This run uses the IHP SG13G2 PDK with a modified .lib file. The gates' delay, capacitance and power values were changed, so the results differ from those of the original IHP SG13G2. The other PDK files (.lef, .gds, wire RC) are unchanged.

**config.mk**
```make
export PLATFORM = ihp-sg13g2
export DESIGN_NAME = kl8_rx
export DESIGN_NICKNAME = d
export VERILOG_FILES = /design/src/rtl/kl8_rx.sv
export SDC_FILE = /design/constraint.sdc
export NUM_CORES = 1
export LEC_CHECK = 0
export ABC_AREA = 1
export ABC_CLOCK_PERIOD_IN_PS = 2870
export BUFFER_PORTS_ARGS = -buffer_cell sg13g2_buf_2
export CAP_MARGIN = 20
export CORE_MARGIN = 20
export CORE_UTILIZATION = 63
export DETAILED_ROUTE_END_ITERATION = 8
export GPL_TIMING_DRIVEN = 0
export LIB_FILES = /design/modified/sg13g2_stdcell_typ_1p20V_25C.lib
export PLACE_DENSITY = 0.9
export SLEW_MARGIN = 15
export SYNTH_ARGS = -nofsm -noshare
export SYNTH_HDL_FRONTEND = slang
export SYNTH_SLANG_ARGS = --single-unit
```
**constraint.sdc**
```tcl
create_clock -name clk -period 2.87 [get_ports clk]
set_input_delay 0.287 -clock clk [delete_from_list [all_inputs] [get_ports clk]]
set_output_delay 0.287 -clock clk [all_outputs]
set_load 0.02 [all_outputs]
```
**src/rtl/kl8_rx.sv**
```systemverilog
// Console keyboard receiver: deserialises 8N1 frames from rx and presents each
// character as data plus a keyboard flag, with sticky overrun/framing status.
module kl8_rx #(
  parameter int CLK_HZ    = 25000000,
  parameter int BAUD      = 115200,
  parameter bit MARK_BIT7 = 1'b1
) (
  input  logic       clk,
  input  logic       reset,
  input  logic       rx,
  input  logic       kcc,
  output logic [7:0] data,
  output logic       flag,
  output logic       overrun,
  output logic       frame_err,
  output logic       busy
);

  localparam int BIT_TICKS = CLK_HZ / BAUD;
  localparam int HALF      = BIT_TICKS / 2;
  localparam int CW        = $clog2(BIT_TICKS);

  localparam logic [CW-1:0] HALF_M1 = CW'(HALF - 1);
  localparam logic [CW-1:0] BIT_M1  = CW'(BIT_TICKS - 1);

  localparam logic [2:0] S_IDLE  = 3'd0;
  localparam logic [2:0] S_START = 3'd1;
  localparam logic [2:0] S_DATA  = 3'd2;
  localparam logic [2:0] S_STOP  = 3'd3;
  localparam logic [2:0] S_BREAK = 3'd4;

  logic          s1_q, rs_q;
  logic [2:0]    state_q, state_d;
  logic [CW-1:0] cnt_q, cnt_d;
  logic [2:0]    idx_q, idx_d;
  logic [7:0]    shift_q, shift_d;
  logic [7:0]    data_q, data_d;
  logic          flag_q, flag_d;
  logic          overrun_q, overrun_d;
  logic          frame_err_q, frame_err_d;
  logic          load, ferr_set;

  always_comb begin
    state_d  = state_q;
    cnt_d    = cnt_q;
    idx_d    = idx_q;
    shift_d  = shift_q;
    load     = 1'b0;
    ferr_set = 1'b0;

    case (state_q)
      S_IDLE: begin
        cnt_d = '0;
        if (!rs_q) state_d = S_START;
      end
      S_START: begin
        if (cnt_q == HALF_M1) begin
          cnt_d = '0;
          if (rs_q) begin
            state_d = S_IDLE;
          end else begin
            state_d = S_DATA;
            idx_d   = 3'd0;
          end
        end else begin
          cnt_d = cnt_q + CW'(1);
        end
      end
      S_DATA: begin
        if (cnt_q == BIT_M1) begin
          cnt_d          = '0;
          shift_d[idx_q] = rs_q;
          if (idx_q == 3'd7) state_d = S_STOP;
          else               idx_d   = idx_q + 3'd1;
        end else begin
          cnt_d = cnt_q + CW'(1);
        end
      end
      S_STOP: begin
        if (cnt_q == BIT_M1) begin
          cnt_d = '0;
          if (rs_q) begin
            load    = 1'b1;
            state_d = S_IDLE;
          end else begin
            ferr_set = 1'b1;
            state_d  = S_BREAK;
          end
        end else begin
          cnt_d = cnt_q + CW'(1);
        end
      end
      S_BREAK: begin
        // Stay here until the line goes idle so a held break cannot start frames.
        cnt_d = '0;
        if (rs_q) state_d = S_IDLE;
      end
      default: begin
        state_d = S_IDLE;
        cnt_d   = '0;
      end
    endcase

    // A load in the same cycle as kcc wins; the old flag then counts as cleared.
    data_d    = load ? {shift_q[7] | MARK_BIT7, shift_q[6:0]} : data_q;
    flag_d    = load ? 1'b1 : (kcc ? 1'b0 : flag_q);
    overrun_d = kcc ? 1'b0 : (overrun_q | (load & flag_q));
    frame_err_d = ferr_set ? 1'b1 : (kcc ? 1'b0 : frame_err_q);
  end

  always_ff @(posedge clk) begin
    if (!reset) begin
      s1_q        <= 1'b1;
      rs_q        <= 1'b1;
      state_q     <= S_IDLE;
      cnt_q       <= '0;
      idx_q       <= 3'd0;
      shift_q     <= 8'h00;
      data_q      <= 8'h00;
      flag_q      <= 1'b0;
      overrun_q   <= 1'b0;
      frame_err_q <= 1'b0;
    end else begin
      s1_q        <= rx;
      rs_q        <= s1_q;
      state_q     <= state_d;
      cnt_q       <= cnt_d;
      idx_q       <= idx_d;
      shift_q     <= shift_d;
      data_q      <= data_d;
      flag_q      <= flag_d;
      overrun_q   <= overrun_d;
      frame_err_q <= frame_err_d;
    end
  end

  assign data      = data_q;
  assign flag      = flag_q;
  assign overrun   = overrun_q;
  assign frame_err = frame_err_q;
  assign busy      = (state_q != S_IDLE);

endmodule

```
**ihp-sg13g2_excerpts/config.mk**
```make
# From ihp-sg13g2/config.mk (excerpt)
# The design's config.mk overrides what is set with ?=.
export DONT_USE_CELLS += \
sg13g2_lgcp_1 \
sg13g2_sighold \
sg13g2_slgcp_1 \
sg13g2_dfrbp_2
export IO_PLACER_V ?= Metal2
export IO_PLACER_H ?= Metal3
export CORE_MARGIN ?= 17.5
export PLACE_DENSITY ?= 0.65
export MIN_ROUTING_LAYER    ?= Metal2
export MAX_ROUTING_LAYER    ?= Metal5
```
**ihp-sg13g2_excerpts/tech.lef**
```lef
# From ihp-sg13g2/lef/sg13g2_tech.lef (excerpt)
LAYER Metal1
  TYPE ROUTING ;
  DIRECTION HORIZONTAL ;
  PITCH 0.42 ;
  WIDTH 0.16 ;
END Metal1
LAYER Metal2
  TYPE ROUTING ;
  DIRECTION VERTICAL ;
  PITCH 0.48 ;
  WIDTH 0.20 ;
END Metal2
LAYER Metal3
  TYPE ROUTING ;
  DIRECTION HORIZONTAL ;
  PITCH 0.42 ;
  WIDTH 0.20 ;
END Metal3
LAYER Metal4
  TYPE ROUTING ;
  DIRECTION VERTICAL ;
  PITCH 0.48 ;
  WIDTH 0.20 ;
END Metal4
LAYER Metal5
  TYPE ROUTING ;
  DIRECTION HORIZONTAL ;
  PITCH 0.42 ;
  WIDTH 0.20 ;
END Metal5
# From ihp-sg13g2/lef/sg13g2_stdcell.lef (excerpt)
SITE CoreSite
  CLASS CORE ;
  SIZE 0.48 BY 3.78 ;
END CoreSite
```
**ihp-sg13g2_excerpts/setRC.tcl**
```tcl
# From ihp-sg13g2/setRC.tcl (excerpt)
# kohm/um and pF/um, for estimates until the routed wires are extracted.
set_layer_rc -layer Metal2 -resistance 2.53519E-03 -capacitance 1.69121E-04
set_layer_rc -layer Metal3 -resistance 1.54329E-03 -capacitance 1.82832E-04
set_layer_rc -layer Metal4 -resistance 6.31424E-04 -capacitance 1.66454E-04
set_layer_rc -layer Metal5 -resistance 6.84051E-04 -capacitance 8.57431E-05
set_wire_rc -signal -resistance 2.07259E-03 -capacitance 1.73072E-04
set_wire_rc -clock -resistance 2.48603E-03 -capacitance 1.44812E-04
```
**ihp-sg13g2_excerpts/modified/cells.lib**
```liberty
/* Modified .lib (not the original IHP SG13G2 values) */
/* Excerpt of the modified library that the flow read. It holds, for a selection of cell families,
   the type with the most instances after synthesis of the first run. It also covers part of the
   worst setup path after synthesis of the first run. Delay tables are given for some arcs of that
   path, cut to the rows and columns near its slews and loads. Further tables are examples, with
   their first few index points only. Everything else is left out. */
/* /design/modified/sg13g2_stdcell_typ_1p20V_25C.lib (modified) */
library (sg13g2_stdcell_typ_1p20V_25C) {
  delay_model : table_lookup;
  capacitive_load_unit (1,pf);
  leakage_power_unit : "1pW";
  time_unit : "1ns";
  voltage_unit : "1V";
  nom_voltage : 1.2;
  power_lut_template (POWER_7x7ds1) {
    variable_1 : input_transition_time;
    variable_2 : total_output_net_capacitance;
  }
  lu_table_template (TIMING_DELAY_7x7ds1) {
    variable_1 : input_net_transition;
    variable_2 : total_output_net_capacitance;
  }
  power_lut_template (passive_POWER_7x1ds1) {
    variable_1 : input_transition_time;
  }
  cell (sg13g2_a21oi_1) {
    area : 9.072;
    cell_leakage_power : 74.41;
    pin (Y) {
      direction : "output";
      function : "!((A1*A2)+B1)";
      timing () {
        related_pin : "A1";
        timing_sense : negative_unate;
        timing_type : combinational;
        cell_rise (TIMING_DELAY_7x7ds1) {
          index_1 ("0.0186, 0.0966, 0.174");
          index_2 ("0.001, 0.0234");
          values ( \
            "0.0750563, 0.285925", \
            "0.116236, 0.337859", \
            "0.138779, 0.381523" \
          );
        }
      }
    }
    pin (A1) {
      direction : "input";
      capacitance : 0.00331531;
    }
    pin (A2) {
      direction : "input";
      capacitance : 0.00335444;
    }
    pin (B1) {
      direction : "input";
      capacitance : 0.00316612;
    }
  }
  cell (sg13g2_buf_16) {
    area : 45.36;
    pin (X) {
      direction : "output";
      function : "A";
      timing () {
        related_pin : "A";
        timing_sense : positive_unate;
        timing_type : combinational;
        cell_fall (TIMING_DELAY_7x7ds1) {
          index_1 ("0.0186, 0.0966");
          index_2 ("0.001, 0.3744");
          values ( \
            "0.102259, 0.209887", \
            "0.162254, 0.271979" \
          );
        }
      }
    }
    pin (A) {
      direction : "input";
      capacitance : 0.0129579;
    }
  }
  cell (sg13g2_buf_2) {
    area : 9.072;
    cell_leakage_power : 72.618;
    pin (X) {
      direction : "output";
      function : "A";
    }
    pin (A) {
      direction : "input";
      capacitance : 0.00199064;
    }
  }
  cell (sg13g2_dfrbpq_1) {
    area : 48.9888;
    cell_leakage_power : 362.466;
    pin (Q) {
      direction : "output";
      function : "IQ";
      timing () {
        related_pin : "CLK";
        timing_sense : non_unate;
        timing_type : rising_edge;
        cell_fall (TIMING_DELAY_7x7ds1) {
          index_1 ("0.0186, 0.0966");
          index_2 ("0.001, 0.0234, 0.039");
          values ( \
            "0.189771, 0.257215, 0.299789", \
            "0.23603, 0.303629, 0.346372" \
          );
        }
      }
    }
    pin (CLK) {
      direction : "input";
      capacitance : 0.00301895;
      internal_power () {
        rise_power (passive_POWER_7x1ds1) {
          index_1 ("0.0186, 0.0966, 0.174");
          values ( \
            "0.0107154, 0.0103407, 0.0103663" \
          );
        }
      }
    }
    pin (D) {
      direction : "input";
      capacitance : 0.00154739;
    }
    pin (RESET_B) {
      direction : "input";
      capacitance : 0.00554446;
    }
    ff (IQ,IQN) {
      clear : "RESET_B'";
      clocked_on : "CLK";
      next_state : "D";
    }
  }
  cell (sg13g2_inv_1) {
    area : 5.4432;
    cell_leakage_power : 32.7617;
    pin (Y) {
      direction : "output";
      function : "!(A)";
      timing () {
        related_pin : "A";
        timing_sense : negative_unate;
        timing_type : combinational;
        cell_rise (TIMING_DELAY_7x7ds1) {
          index_1 ("0.0186, 0.0966, 0.174");
          index_2 ("0.001, 0.0234, 0.039");
          values ( \
            "0.0236494, 0.0976314, 0.147358", \
            "0.0458084, 0.146486, 0.198193", \
            "0.0568782, 0.185185, 0.242923" \
          );
        }
      }
      internal_power () {
        related_pin : "A";
        rise_power (POWER_7x7ds1) {
          index_1 ("0.0186, 0.0966");
          index_2 ("0.001, 0.0234");
          values ( \
            "0.00101731, 0.0013082", \
            "0.00101701, 0.00114627" \
          );
        }
      }
    }
    pin (A) {
      direction : "input";
      capacitance : 0.00306817;
    }
  }
  cell (sg13g2_nand2_1) {
    area : 7.2576;
    cell_leakage_power : 35.7481;
    pin (Y) {
      direction : "output";
      function : "!(A*B)";
    }
    pin (A) {
      direction : "input";
      capacitance : 0.00294365;
    }
    pin (B) {
      direction : "input";
      capacitance : 0.00303768;
    }
  }
  cell (sg13g2_nand2_2) {
    area : 10.8864;
    pin (Y) {
      direction : "output";
      function : "!(A*B)";
      timing () {
        related_pin : "A";
        timing_sense : negative_unate;
        timing_type : combinational;
        cell_fall (TIMING_DELAY_7x7ds1) {
          index_1 ("0.0966, 0.174, 0.3294");
          index_2 ("0.001, 0.0468, 0.078");
          values ( \
            "0.0759162, 0.265021, 0.370018", \
            "0.0943167, 0.321115, 0.432554", \
            "0.119083, 0.409371, 0.539643" \
          );
        }
      }
    }
    pin (A) {
      direction : "input";
      capacitance : 0.00570345;
    }
    pin (B) {
      direction : "input";
      capacitance : 0.00582739;
    }
  }
  cell (sg13g2_nor2_1) {
    area : 7.2576;
    cell_leakage_power : 53.071;
    pin (Y) {
      direction : "output";
      function : "!(A+B)";
      internal_power () {
        related_pin : "B";
        rise_power (POWER_7x7ds1) {
          index_1 ("0.0186, 0.0966, 0.174");
          index_2 ("0.001, 0.0234");
          values ( \
            "0.00251203, 0.00298187", \
            "0.00241821, 0.00269703", \
            "0.0025915, 0.00267215" \
          );
        }
      }
    }
    pin (A) {
      direction : "input";
      capacitance : 0.00279743;
    }
    pin (B) {
      direction : "input";
      capacitance : 0.00268554;
    }
  }
  cell (sg13g2_nor2b_1) {
    area : 9.072;
    pin (Y) {
      direction : "output";
      function : "!(A+!B_N)";
      timing () {
        related_pin : "B_N";
        timing_sense : positive_unate;
        timing_type : combinational;
        cell_rise (TIMING_DELAY_7x7ds1) {
          index_1 ("0.0186, 0.0966");
          index_2 ("0.001, 0.0234");
          values ( \
            "0.0661394, 0.186943", \
            "0.0969947, 0.218026" \
          );
        }
      }
    }
    pin (A) {
      direction : "input";
      capacitance : 0.0026896;
    }
    pin (B_N) {
      direction : "input";
      capacitance : 0.00208466;
    }
  }
  cell (sg13g2_o21ai_1) {
    area : 9.072;
    cell_leakage_power : 60.7872;
    pin (Y) {
      direction : "output";
      function : "!((A1+A2)*B1)";
      timing () {
        related_pin : "A1";
        timing_sense : negative_unate;
        timing_type : combinational;
        cell_rise (TIMING_DELAY_7x7ds1) {
          index_1 ("0.0186, 0.0966, 0.174");
          index_2 ("0.001, 0.0234, 0.039");
          values ( \
            "0.0922413, 0.308605, 0.456758", \
            "0.131581, 0.353324, 0.501867", \
            "0.15716, 0.391596, 0.540683" \
          );
        }
      }
    }
    pin (A1) {
      direction : "input";
      capacitance : 0.00367499;
    }
    pin (A2) {
      direction : "input";
      capacitance : 0.00364125;
    }
    pin (B1) {
      direction : "input";
      capacitance : 0.0034985;
    }
  }
  cell (sg13g2_tiehi) {
    area : 7.2576;
    cell_leakage_power : 25.5491;
    pin (L_HI) {
      direction : "output";
      function : "1";
    }
  }
  cell (sg13g2_xnor2_1) {
    area : 14.5152;
    cell_leakage_power : 79.8545;
    pin (Y) {
      direction : "output";
      function : "!(A^B)";
      timing () {
        related_pin : "A";
        timing_sense : non_unate;
        timing_type : combinational;
        cell_rise (TIMING_DELAY_7x7ds1) {
          index_1 ("0.0186, 0.0966, 0.174");
          index_2 ("0.001, 0.0234, 0.039");
          values ( \
            "0.069627, 0.238611, 0.353724", \
            "0.10488, 0.279786, 0.395365", \
            "0.12678, 0.31535, 0.431927" \
          );
        }
      }
    }
    pin (A) {
      direction : "input";
      capacitance : 0.00432878;
    }
    pin (B) {
      direction : "input";
      capacitance : 0.003918;
    }
  }
}
```
(results with the modified .lib)
* Yosys cells after proc, flatten, opt, wreduce, memory -nomap -nowiden
Index checks and enable logic that the tools add are counted.
** Word-level totals
- Register bits :: 35
- Logic and storage cells :: 72
** Operators by class
- Reduce and logical (&&, ||, !) cells :: 11
- Bitwise operators :: 3
- Equality and inequality tests :: 15
- $add $sub $neg :: 2
- Magnitude comparators :: 2
- Mux-type cells :: 29
** Operator list (number)
- $mux 3 :: 11
- $mux 8 :: 2
- $ne 2x2->1 const B :: 8
- $pmux 8 s2 :: 1
- $pmux 3 s5 :: 1
- $mux 1 :: 10
- $add 8x1->8 const B :: 1
- $bwmux 8 :: 1
- $eq 8x7->1 const B :: 1
- $eq 8x8->1 const B :: 1
- $eq 3x2->1 const B :: 2
- $eq 3x3->1 const B :: 2
- $pmux 3 s2 :: 1
- $reduce_and 6->1 :: 1
- $reduce_bool 2->1 :: 3
- $reduce_and 5->1 :: 1
- $lt 3x4->1 const B :: 1
- $reduce_or 2->1 :: 2
- $add 3x1->3 const B :: 1
- $demux 1 s3 :: 1
- $eq 3x1->1 const B :: 1
- $ge 3x1->1 const B :: 1
- $logic_not 3->1 :: 1
- $reduce_bool 3->1 :: 1
- 6 further kinds :: 6

* Logic depth before layout (Yosys ltp)
Gate-level depths: netlist of the first run.
- Word-level depth :: 5
- Mapped depth :: 12
- Gate-level depth less buffers :: 12

* Worst setup path before layout of the first run
OpenSTA, ideal clock, no wires.
- Path type :: register to register
- From :: reg state_q[2]
- To :: reg shift_q[0]
- Stages on the path, launching flop included :: 7
- Slack :: 1785 ps
- Data arrival time :: 928 ps
- Path buffers :: 1
- Cells stage by stage :: dfrbpq_1 -> buf_16 -> nor3_2 -> nand2_2 -> nor3_1 -> nor2b_1 -> nor3_1
** Between the ends
- Longest elaborated chain between the ends :: 2
** Ends and longest elaborated chain
- from (decl) :: line 33 : logic [2:0] state_q, state_d;
- from (signal assigned) :: line 126 : state_q <= state_d;
- $eq 3x2->1 :: line 51 : case (state_q)
- $reduce_and 2->1 (no line)
- to (signal assigned) :: line 129 : shift_q <= shift_d;
- to (decl) :: line 36 : logic [7:0] shift_q, shift_d;
Every way passes these cells.
A chain may end at the register's enable or synchronous reset.

* Worst setup path after layout of the first run
- From :: reg cnt_q[7]
- To :: reg flag_q (netlist: flag)
** Between the ends
- Longest elaborated chain between the ends :: 4
- Elaborated cells between the ends (all ways) :: 5
** Ends and longest elaborated chain
- from (decl) :: line 34 : logic [CW-1:0] cnt_q, cnt_d;
- from (signal assigned) :: line 127 : cnt_q <= cnt_d;
- $eq 8x8->1 (*) :: line 80 : if (cnt_q == BIT_M1) begin
- $mux 1 (*) :: line 80
- $mux 1 (*) :: line 51
- $mux 1 / $reduce_bool 2->1 (equally long branches)
- to (signal assigned) :: line 131 : flag_q <= flag_d;
- to (decl) :: line 38 : logic flag_q, flag_d;
Mark *: on every way between the ends. The rest lies on a longest branch, timed or not.

* The excerpt's cells in the synthesized netlist of the first run
** Instances and area
- nor2_1 :: number 67, area 486.3 um2
- inv_1 :: number 39, area 212.3 um2
- dfrbpq_1 :: number 34, area 1665.6 um2
- nor2b_1 :: number 11, area 99.8 um2
- nand2_1 :: number 8, area 58.1 um2
- nand2_2 :: number 3, area 32.7 um2
- a21oi_1 :: number 3, area 27.2 um2
- xnor2_1 :: number 2, area 29.0 um2
- buf_2 :: number 2, area 18.1 um2
- buf_16 :: number 1, area 45.4 um2
- o21ai_1 :: number 1, area 9.1 um2
- tiehi :: number 1, area 7.3 um2
- types not in the excerpt (10) :: number 67, area 669.5 um2
- total :: number 239, area 3360.3 um2

* Slew, load and delay along the worst setup path after synthesis of the first run
OpenSTA, ideal clock, no wires.
** Launch
- Path type :: register to register
- Clock arrival at the launching flip-flop :: 0.0000 ns
** Arc by arc
- dfrbpq_1 :: timing arc CLK to Q, edges rise to fall, input transition 0.0000 ns, load capacitance 0.0127 pF, cell delay 0.2141 ns, output arrival 0.2141 ns
- buf_16 :: timing arc A to X, edges fall to fall, input transition 0.0592 ns, load capacitance 0.0341 pF, cell delay 0.1431 ns, output arrival 0.3572 ns
- nor3_2 :: timing arc A to Y, edges fall to rise, input transition 0.0384 ns, load capacitance 0.0206 pF, cell delay 0.1507 ns, output arrival 0.5079 ns
- nand2_2 :: timing arc A to Y, edges rise to fall, input transition 0.1533 ns, load capacitance 0.0140 pF, cell delay 0.1512 ns, output arrival 0.6591 ns
- nor3_1 :: timing arc A to Y, edges fall to rise, input transition 0.1168 ns, load capacitance 0.0049 pF, cell delay 0.1300 ns, output arrival 0.7891 ns
- nor2b_1 :: timing arc B_N to Y, edges rise to rise, input transition 0.0966 ns, load capacitance 0.0027 pF, cell delay 0.1064 ns, output arrival 0.8955 ns
- nor3_1 :: timing arc C to Y, edges rise to fall, input transition 0.0506 ns, load capacitance 0.0016 pF, cell delay 0.0322 ns, output arrival 0.9276 ns
** End of the path
- Data arrival time :: 0.9276 ns
- Data required time :: 2.7123 ns
- Slack :: 1.7846 ns

(results with the modified .lib)
==> reports/metrics.yaml, run 1 <==
drt_iter0_markers: 120
die_w_um: 113
synth_top_area_share_pct: 49.6
grt_usage_pct: 6.46
p_leak_nw: 43.8
syn_avg_cell_area_um2: 14.1
core_area_um2: 4930
drc: 0
grt_setup_unrepaired: "no"
grt_max_degree: 9
power.density_nw_per_um2: 262
initial_core_util_pct: 68.1
cpPeakStageDelay_ns: 0.37
crit_slowest_cell: "buf_1"
timing.final.crit_period_ns: 1.84
crit_path_end_kind: "flop"
cts_buffers: 9
vias: 1563
ys_warn_count: 1
path_buf_inv: 5
dp_hpwl_um: 4180
synthTopCellsByArea: "dfrbpq_1 (50%), nor2_1 (14%), nor3_1 (10%)"
whs_ns: 0.133
antenna_found_initial: 0
avgViaCountPerCell: 5.09
clk_pin_slew_ns: 0.07
slew_viol_final: 0
r2r_setup_slack_ns: 1.03
regToRegStartpoint: "cnt_q[7]$_SDFF_PN0_"
clk_latency_ns: 0.37
grt_pass1_vias: 1536
ios: 16
cts_max_level: 3
yosysTopAreaCell: "dfrbpq_1"
yosys.area_share.simple_pct: 37.7
wl_per_cell_um: 17.2
wl_metal3_um: 2230
period_share_pct: 64.0
synth_comb_area_leader: "simple AND/OR/NAND/NOR gates"
crit_type: "reg -> reg"
dr.pass1.iters: 4
gp_congestion: 0.464
fin_ws_ns: 1.03
crit_path_max_fanout: 8
synth_cells: 239
num-fill-cells: 195
hp-class: "in -> reg"
rows: 18
drive_above_1_share_pct: 16.6
postCtsHoldBufs: 0
setup_violations: 0
relSlewSlack_pct: 86.1
wl_um: 5270
drv_fanout: 0
port-buffer-count: 14
crit_top_cell: "nor2_2"
cp_top_family: "buffers and inverters"
seq_power_share_pct: 62.6
min_path_cells: 3
ant_nets: 0
critical_path.startpoint_type: "flop"
die_area_um2: 12800
sw_frac_of_total_pct: 21.3
die_h_um: 113
cts_setup_buffers: 0
fin_nets: 307
fmax_mhz: 544
hp-start: "rx"
synth.distinct_cells: 22
taps: 0
ir_drop_v: 0.00194
synth_compound_area_share_pct: 1.51
hold_violations: 0
worstPathRequired_ns: 3.09
root_buffer: "buf_4"
crit-reg2reg-capture: "flag$_SDFFE_PN0P_"
worstMarginPinSlew_ns: 0.349
holdPathEnd: "s1_q$_SDFF_PN1_"
synth.area.mux_share_pct: 0
wl_metal4_um: 207
stdcell_area_um2: 3930
p_sw_mw: 0.220
clockBufferDepth: 2
clock_skew_ns: 0.0100
grt_first_pass_wirelength_um: 9110
max_cap_violations: 0
fin_tns_setup_ns: 0
crit_arrival_ns: 2.06
cts_tree: "done"
seq_area_frac_synth_pct: 49.6
power_mw: 1.03
post_cts_resized: 0
syn_area_um2: 3360
status: "complete, no violations"
wl_metal2_um: 2820
reg2regPathDepth: 10
p_comb_share_pct: 15.5
p_int_mw: 0.810
dp_slack_ns: 1.13
area.growth.synth_to_final_pct: 17.1
ys_seq_elements: 34
synthXorXnorAreaFrac_pct: 0.864
top_layer: "Metal5"
grt_overflow: 0
pwr-share-clk_pct: 21.9
placed_area_um2: 3770
antenna_cells: 0
crit_chain: "inv_1, nor2_2, nand2_1, nor2_2, inv_4, buf_1, nor2_2, buf_1, a21oi_1, inv_1"
clkSinkCount: 34
final cells by class:
type	count	area (µm²)	area share, %
Buffer	5	78.0	1.98
Clock buffer	9	131	3.32
Clock inverter	6	32.7	0.830
Inverter	45	263	6.69
Multi-Input combinational cell	154	1350	34.2
Sequential cell	34	1670	42.3
Tie cell	34	247	6.27
Timing Repair Buffer	20	171	4.34
through the flow:
step,std cells,utilization [%]
6_report,307,79.8
5_1_grt,307,79.8
4_1_cts,307,79.8
3_5_place_dp,292,76.5
3_3_place_gp,286,75.6
2_1_floorplan,272,-
flip-flops by register name (all words and copies together) (netlist names):
signal	flops
state_q	3
idx_q	3
frame_err	1
overrun	1
s1_q	1
data	8
rs_q	1
shift_q	7
cnt_q	8
flag	1
synthesized netlist by cell type:
master    count
nor2_1       67
inv_1        39
nor3_1       38
dfrbpq_1     34
nor2b_1      11
nor2_2        9
nand2_1       8
inv_2         4
nor3_2        4
nor4_1        4
a21oi_1       3
nand2_2       3
buf_1         2
buf_2         2
inv_4         2
nor2b_2       2
xnor2_1       2
a21oi_2       1
buf_16        1
nand3b_1      1
o21ai_1       1
tiehi         1
worst max path at each step:
stage,from,end,slack [ns],depth (start not counted)
after detailed placement,state_q[2]$_SDFFE_PN0P_,data[7]$_SDFFE_PN0P_,1.13,8
after global routing,state_q[2]$_SDFFE_PN0P_,flag$_SDFFE_PN0P_,0.83,8
after floorplan,state_q[2]$_SDFFE_PN0P_,shift_q[0]$_SDFFE_PN0P_,1.78,6
after CTS,state_q[2]$_SDFFE_PN0P_,flag$_SDFFE_PN0P_,1.04,8
after global placement,reset,cnt_q[7]$_SDFF_PN0_,1.60,5
final,cnt_q[7]$_SDFF_PN0_,flag$_SDFFE_PN0P_,1.03,10
worst reg2reg max path, stage delays in order, from the launching register on:
cell	delay, ns
dfrbpq_1	0.26
inv_1	0.07
nor2_2	0.04
nand2_1	0.09
nor2_2	0.12
inv_4	0.05
buf_1	0.23
nor2_2	0.12
buf_1	0.37
a21oi_1	0.26
inv_1	0.06
power by group through the flow:
stage	clock network [mW]	registers [mW]	logic (mW)
CTS	0.231	0.644	0.157
floorplan	0	0.653	0.125
global placement	0	0.656	0.151
detailed placement	0	0.656	0.156
global route	0.253	0.644	0.181
finish	0.226	0.644	0.159
placed cells by master, fill, tap and decap left out, types with 3 or more instances in the layout:
cell type,n
dfrbpq_1,34
nor4_1,4
inv_2,4
nor2_2,9
nand2_2,3
buf_4,9
a21oi_1,3
nor2_1,67
nor3_2,4
buf_1,8
nor3_1,38
buf_2,16
tiehi,34
nand2_1,8
inv_1,45
nor2b_1,11
logic make-up (layout without fill, tap and decap cells):
logic type,count (synthesis),count (layout)
compound gates,5,5
xor+xnor,2,2
buf+inv,50,85
flops,34,34
other cells,1,34
simple gates,147,147
metal layers:
layer / vias to the layer above / track usage, %
Metal2: 657 / 17.6
Metal3: 46 / 9.28
Metal5: - / 0
Metal1: 858 / -
Metal4: 2 / 0
No activity file was read; power rests on OpenSTA's default activity.
==> run 2: changes to the inputs <==
==> config.mk (replaced) <==
export PLATFORM = ihp-sg13g2
export DESIGN_NAME = kl8_rx
export DESIGN_NICKNAME = d
export VERILOG_FILES = /design/src/rtl/kl8_rx.sv
export SDC_FILE = /design/constraint.sdc
export NUM_CORES = 1
export LEC_CHECK = 0
export ABC_AREA = 0
export ABC_CLOCK_PERIOD_IN_PS = 1800
export BUFFER_PORTS_ARGS = -buffer_cell sg13g2_buf_2
export CAP_MARGIN = 20
export CORE_MARGIN = 20
export CORE_UTILIZATION = 58
export DETAILED_ROUTE_END_ITERATION = 8
export GPL_TIMING_DRIVEN = 0
export LIB_FILES = /design/modified/sg13g2_stdcell_typ_1p20V_25C.lib
export PLACE_DENSITY = 0.84
export SLEW_MARGIN = 15
export SYNTH_ARGS = -nofsm -noshare
export SYNTH_HDL_FRONTEND = slang
export SYNTH_SLANG_ARGS = --single-unit
==> constraint.sdc (replaced) <==
create_clock -name clk -period 1.8 [get_ports clk]
set_input_delay 0.18 -clock clk [delete_from_list [all_inputs] [get_ports clk]]
set_output_delay 0.18 -clock clk [all_outputs]
set_load 0.02 [all_outputs]
(results with the modified .lib)
==> run 2 against run 1 <==
Compared with the run above: the run now ends with negative setup slack unresolved; non-clock buffer count rose by 23; hold slack got worse by 0.061 ns; synthesized cell count fell by 24%; setup slack got worse by 1.2 ns; area after synthesis fell by 6.5%; via count fell by 1.6%.
==> reports/metrics.yaml, run 2 <==
crit_chain: "and2_1, buf_1, nand4_1, buf_2, a22oi_1, buf_2, nand4_1, o21ai_1"
reg2regPathDepth: 8
clockBufferDepth: 2
status: "complete, but fails checks"
dp_hpwl_um: 3940
num-fill-cells: 203
crit_slowest_cell: "buf_2"
wl_um: 6050
root_buffer: "buf_4"
slew_viol_final: 0
p_sw_mw: 0.397
antenna_found_initial: 0
hp-class: "in -> reg"
power.density_nw_per_um2: 437
placed_area_um2: 3540
syn_area_um2: 3140
period_share_pct: 110
taps: 0
clk_pin_slew_ns: 0.07
clkSinkCount: 34
yosysMostFrequentCell: "dfrbpq_1"
crit_arrival_ns: 2.18
core_area_um2: 5000
critical_path.startpoint_type: "flop"
instances_no_fill: 266
grt_usage_pct: 6.47
relSlewSlack_pct: 87.6
crit_type: "reg -> reg"
postCtsHoldBufs: 0
stdcell_area_um2: 3960
place_inst: 233
final_util_pct: 79.2
clock_skew_ns: 0.00704
ant_nets: 0
avgViaCountPerCell: 5.78
final_cell_mix: "tiehi (34), dfrbpq_1 (28), buf_2 (22), buf_1 (22), and2_1 (17)"
drive_above_1_share_pct: 19.9
sw_frac_of_total_pct: 22.9
fin_ws_ns: -0.186
grt_pass1_vias: 1495
die_area_um2: 12900
synth_cells: 182
area.growth.synth_to_final_pct: 25.9
drv_fanout: 0
pwr-share-clk_pct: 21.1
violations: "negative setup slack"
seq_area_frac_synth_pct: 53.0
crit-reg2reg-capture: "state_q[2]$_SDFFE_PN0P_"
synth.distinct_cells: 29
p_int_mw: 1.33
crit_path_max_fanout: 3
grt_max_degree: 9
port-buffer-count: 14
synth_top_area_share_pct: 53.0
die_h_um: 114
wl_metal3_um: 2240
top_layer: "Metal5"
seq_power_share_pct: 60.1
cts_tree: "done"
gp_congestion: 0.475
initial_core_util_pct: 62.9
cts_buffers: 9
cpPeakStageDelay_ns: 0.26
fmax_mhz: 504
holdPathEnd: "s1_q$_SDFF_PN1_"
yosysTopAreaCell: "dfrbpq_1"
cts_max_level: 3
max_cap_violations: 0
crit_path_end_kind: "flop"
synthFlopType: "dfrbpq_1"
layout_commonest_cell: "tiehi"
grt_first_pass_wirelength_um: 8960
antenna_cells: 0
worstMarginPinSlew_ns: 0.310
drt_iter0_markers: 129
wl_per_cell_um: 22.7
p_leak_nw: 44.2
timing.final.crit_period_ns: 1.99
wl_metal2_um: 3130
grt_setup_unrepaired: "yes"
ios: 16
cp_top_family: "buffers and inverters"
rows: 18
drc: 0
syn_avg_cell_area_um2: 17.3
die_w_um: 114
fin_nets: 266
dr.pass1.iters: 4
grt_overflow: 0
vias: 1538
clk_latency_ns: 0.37
ys_warn_count: 1
r2r_setup_slack_ns: -0.19
ys_seq_elements: 34
power_mw: 1.73
min_path_cells: 2
ir_drop_v: 0.00558
regToRegStartpoint: "cnt_q[4]$_SDFF_PN0_"
synth_common_cells: "dfrbpq_1 (34), and2_1 (17), nand2_1 (17), nor2_1 (14), mux2_1 (12)"
setup_violations: 14
hp-start: "rx"
hold_violations: 0
worstPathRequired_ns: 2.00
synthTopCellsByArea: "dfrbpq_1 (53%), mux2_1 (6.9%), and2_1 (4.9%)"
p_comb_share_pct: 18.8
wl_metal4_um: 668
path_buf_inv: 3
-- run 2: worst register-to-register path, delay by kind of cell, from the launching register on --
family,cells,stage delay (ns)
AO/OA/AOI/OAI,2,0.35
buffers and inverters,3,0.64
flip-flops,1,0.25
AND/OR/NAND/NOR,3,0.57
-- run 2: cells by family after synthesis --
| family | share of synthesized area (%) |
|---|---|
| flip-flops | 53.0 |
| XOR/XNOR | 3.70 |
| multiplexers | 6.93 |
| buffers and inverters | 4.79 |
| other | 0.231 |
| AO/OA/AOI/OAI | 6.40 |
| AND/OR/NAND/NOR | 24.9 |
-- run 2: cell type report --
| type | count | area, µm² | share of cell area, % |
|---|---|---|---|
| plain buffers | 10 | 94.3 | 2.38 |
| clock buffers | 9 | 131 | 3.30 |
| clock inverters | 6 | 32.7 | 0.825 |
| inverters | 8 | 43.5 | 1.10 |
| multi-input cells | 127 | 1380 | 34.9 |
| flip-flops and latches | 34 | 1680 | 42.4 |
| tie cells | 34 | 247 | 6.24 |
| repair buffers | 38 | 350 | 8.85 |
-- run 2: routing by layer --
metal	vias to the layer above	GRT usage (%)
Metal1	772	-
Metal2	676	17.5
Metal3	88	8.64
Metal4	2	0.985
Metal5	-	0
-- run 2: what timing repair did --
action	in CTS	in global routing
pin swaps	8	17
resized for setup	14	17
setup buffers	15	5
setup endpoints to repair	22	25
-- run 2: worst max-delay path by stage --
stage	start	end	slack (ns)	cells after the start
after global routing	cnt_q[4]$_SDFF_PN0_	state_q[0]$_SDFFE_PN0P_	-0.30	8
after floorplan	cnt_q[4]$_SDFF_PN0_	data[0]$_SDFFE_PN0P_	0.02	7
final	cnt_q[4]$_SDFF_PN0_	state_q[2]$_SDFFE_PN0P_	-0.19	8
after global placement	cnt_q[0]$_SDFF_PN0_	state_q[1]$_SDFFE_PN0P_	-0.20	6
after CTS	cnt_q[4]$_SDFF_PN0_	data[1]$_SDFFE_PN0P_	-0.09	8
after detailed placement	cnt_q[4]$_SDFF_PN0_	overrun$_SDFF_PP0_	-0.46	8
-- run 2: power by group through the flow --
stage	sequential (mW)	combinational (mW)	clock, mW
after global placement	1.05	0.213	0
after global routing	1.04	0.349	0.401
after floorplan	1.05	0.172	0
after CTS	1.03	0.264	0.371
final	1.04	0.325	0.364
after detailed placement	1.05	0.233	0
-- run 2: per-stage QoR --
| stage | hold slack (ns) | setup TNS, ns | worst slack, ns |
|---|---|---|---|
| after floorplan | 0.310 | 0 | 0.0213 |
| after global placement | 0.325 | -1.62 | -0.205 |
| after detailed placement | 0.347 | -4.50 | -0.460 |
| after CTS | 0.0576 | -0.552 | -0.0945 |
| after global routing | 0.0321 | -3.07 | -0.299 |
| final | 0.0718 | -1.02 | -0.186 |
==> run 3: changes to the inputs <==
--- a/config.mk
+++ b/config.mk
@@ -6,7 +6,6 @@
 export NUM_CORES = 1
 export LEC_CHECK = 0
 export ABC_AREA = 0
-export ABC_CLOCK_PERIOD_IN_PS = 1800
 export BUFFER_PORTS_ARGS = -buffer_cell sg13g2_buf_2
 export CAP_MARGIN = 20
 export CORE_MARGIN = 20
@@ -15,6 +14,7 @@
 export GPL_TIMING_DRIVEN = 0
 export LIB_FILES = /design/modified/sg13g2_stdcell_typ_1p20V_25C.lib
 export PLACE_DENSITY = 0.84
+export SETUP_SLACK_MARGIN = 0.15
 export SLEW_MARGIN = 15
 export SYNTH_ARGS = -nofsm -noshare
 export SYNTH_HDL_FRONTEND = slang
(results with the modified .lib)
==> run 3 against run 2 <==
Compared with the run above: the flow still finishes with violations (negative setup slack); hold slack worse by 0.0078 ns; non-clock buffer count is 9 higher; combinational power is 11% higher; flip-flop and latch count stayed put; largest cell class unchanged.
==> reports/metrics.yaml, run 3 (same netlist as run 2, synthesis figures left out) <==
clk_pin_slew_ns: 0.08
hold_violations: 0
num-fill-cells: 163
antenna_found_initial: 0
p_leak_nw: 43.1
wl_per_cell_um: 23.5
area.growth.synth_to_final_pct: 32.6
layout_commonest_cell: "tiehi"
hp-class: "in -> reg"
wl_metal4_um: 590
cts_max_level: 3
grt_first_pass_wirelength_um: 8670
cts_buffers: 9
grt_max_degree: 9
fin_tns_setup_ns: -0.913
taps: 0
clkSinkCount: 34
final_cell_mix: "tiehi (34), buf_1 (29), dfrbpq_1 (27), buf_2 (18), and2_1 (17)"
avgViaCountPerCell: 5.92
crit_arrival_ns: 2.11
grt_usage_pct: 6.19
whs_ns: 0.0640
crit_type: "reg -> reg"
period_share_pct: 105
critical_path.startpoint_type: "flop"
slew_viol_final: 0
clock_skew_ns: 0.0106
die_area_um2: 12900
cts_tree: "done"
drt_iter0_markers: 167
ant_nets: 0
postCtsHoldBufs: 0
die_w_um: 114
fin_ws_ns: -0.0854
initial_core_util_pct: 62.9
power.density_nw_per_um2: 423
wl_metal2_um: 3370
min_path_cells: 2
grt_setup_unrepaired: "yes"
path_buf_inv: 3
setup_violations: 14
ir_drop_v: 0.00462
grt_pass1_vias: 1467
root_buffer: "buf_4"
core_area_um2: 5000
worstMarginPinSlew_ns: 0.383
dp_hpwl_um: 3720
cp_top_family: "simple AND/OR/NAND/NOR gates"
clk_latency_ns: 0.37
crit_path_end_kind: "flop"
drv_fanout: 0
gp_congestion: 0.472
fmax_mhz: 530
wl_um: 6470
relSlewSlack_pct: 84.7
worstPathRequired_ns: 2.02
multi_input_area_um2: 1400
crit_slowest_cell: "and4_1"
cpPeakStageDelay_ns: 0.30
final_util_pct: 83.4
power_mw: 1.76
timing.final.crit_period_ns: 1.89
drc: 0
top_layer: "Metal5"
max_cap_violations: 0
dr.pass1.iters: 4
cp_num_cells: 8
rows: 18
violations: "negative setup slack"
seq_area_um2: 1680
ios: 16
crit_chain: "and2_1, and4_1, buf_8, nand4_1, buf_2, buf_8, mux2_1, and2_1"
crit_path_max_fanout: 7
die_h_um: 114
reg2regPathDepth: 8
status: "complete, but fails checks"
port-buffer-count: 14
drive_above_1_share_pct: 21.1
vias: 1628
clockBufferDepth: 2
grt_overflow: 0
antenna_cells: 0
fin_nets: 275
wl_metal3_um: 2490
run 3: layout make-up:
class / count / area share, %
sequential: 34 / 40.3
multi-input combinational: 127 / 33.7
timing repair buffer: 48 / 12.3
tie: 34 / 5.92
clock buffer: 9 / 3.14
buffer: 9 / 2.83
inverter: 8 / 1.05
clock inverter: 6 / 0.784
run 3: where the power goes:
group	switching, mW	internal [mW]	total, mW
logic	0.208	0.154	0.362
registers	0.0176	1.02	1.04
clock network	0.186	0.178	0.364
run 3: path summary, 6_finish.rpt:
path | end | slack, ns | start
worst min register to register | rs_q$_SDFF_PN1_ | 0.37 | s1_q$_SDFF_PN1_
worst max register to register | data[3]$_SDFFE_PN0P_ | -0.09 | cnt_q[4]$_SDFF_PN0_
worst min-delay path | s1_q$_SDFF_PN1_ | 0.06 | rx
worst max-delay path | data[3]$_SDFFE_PN0P_ | -0.09 | cnt_q[4]$_SDFF_PN0_
run 3: routing by layer:
layer   track usage (%)  vias to the layer above
Metal1                -                      791
Metal2             16.1                      738
Metal3             8.81                       97
Metal4            0.871                        2
Metal5                0                        -
run 3: timing repair:
action                                  CTS  global route
setup buffers                            22             8
gates resized for setup                  18            22
endpoints found under the setup margin   23            28
hold endpoints to repair                  0             0
pin swaps                                15            26
run 3: stage by stage:
stage	cell area, µm²	std cells	setup WS [ns]
floorplan	3400	215	0.0613
global placement	3530	229	-0.176
detailed placement	3560	233	-0.301
CTS	3930	267	0.0162
global route	4170	275	-0.173
finish	4170	275	-0.0854
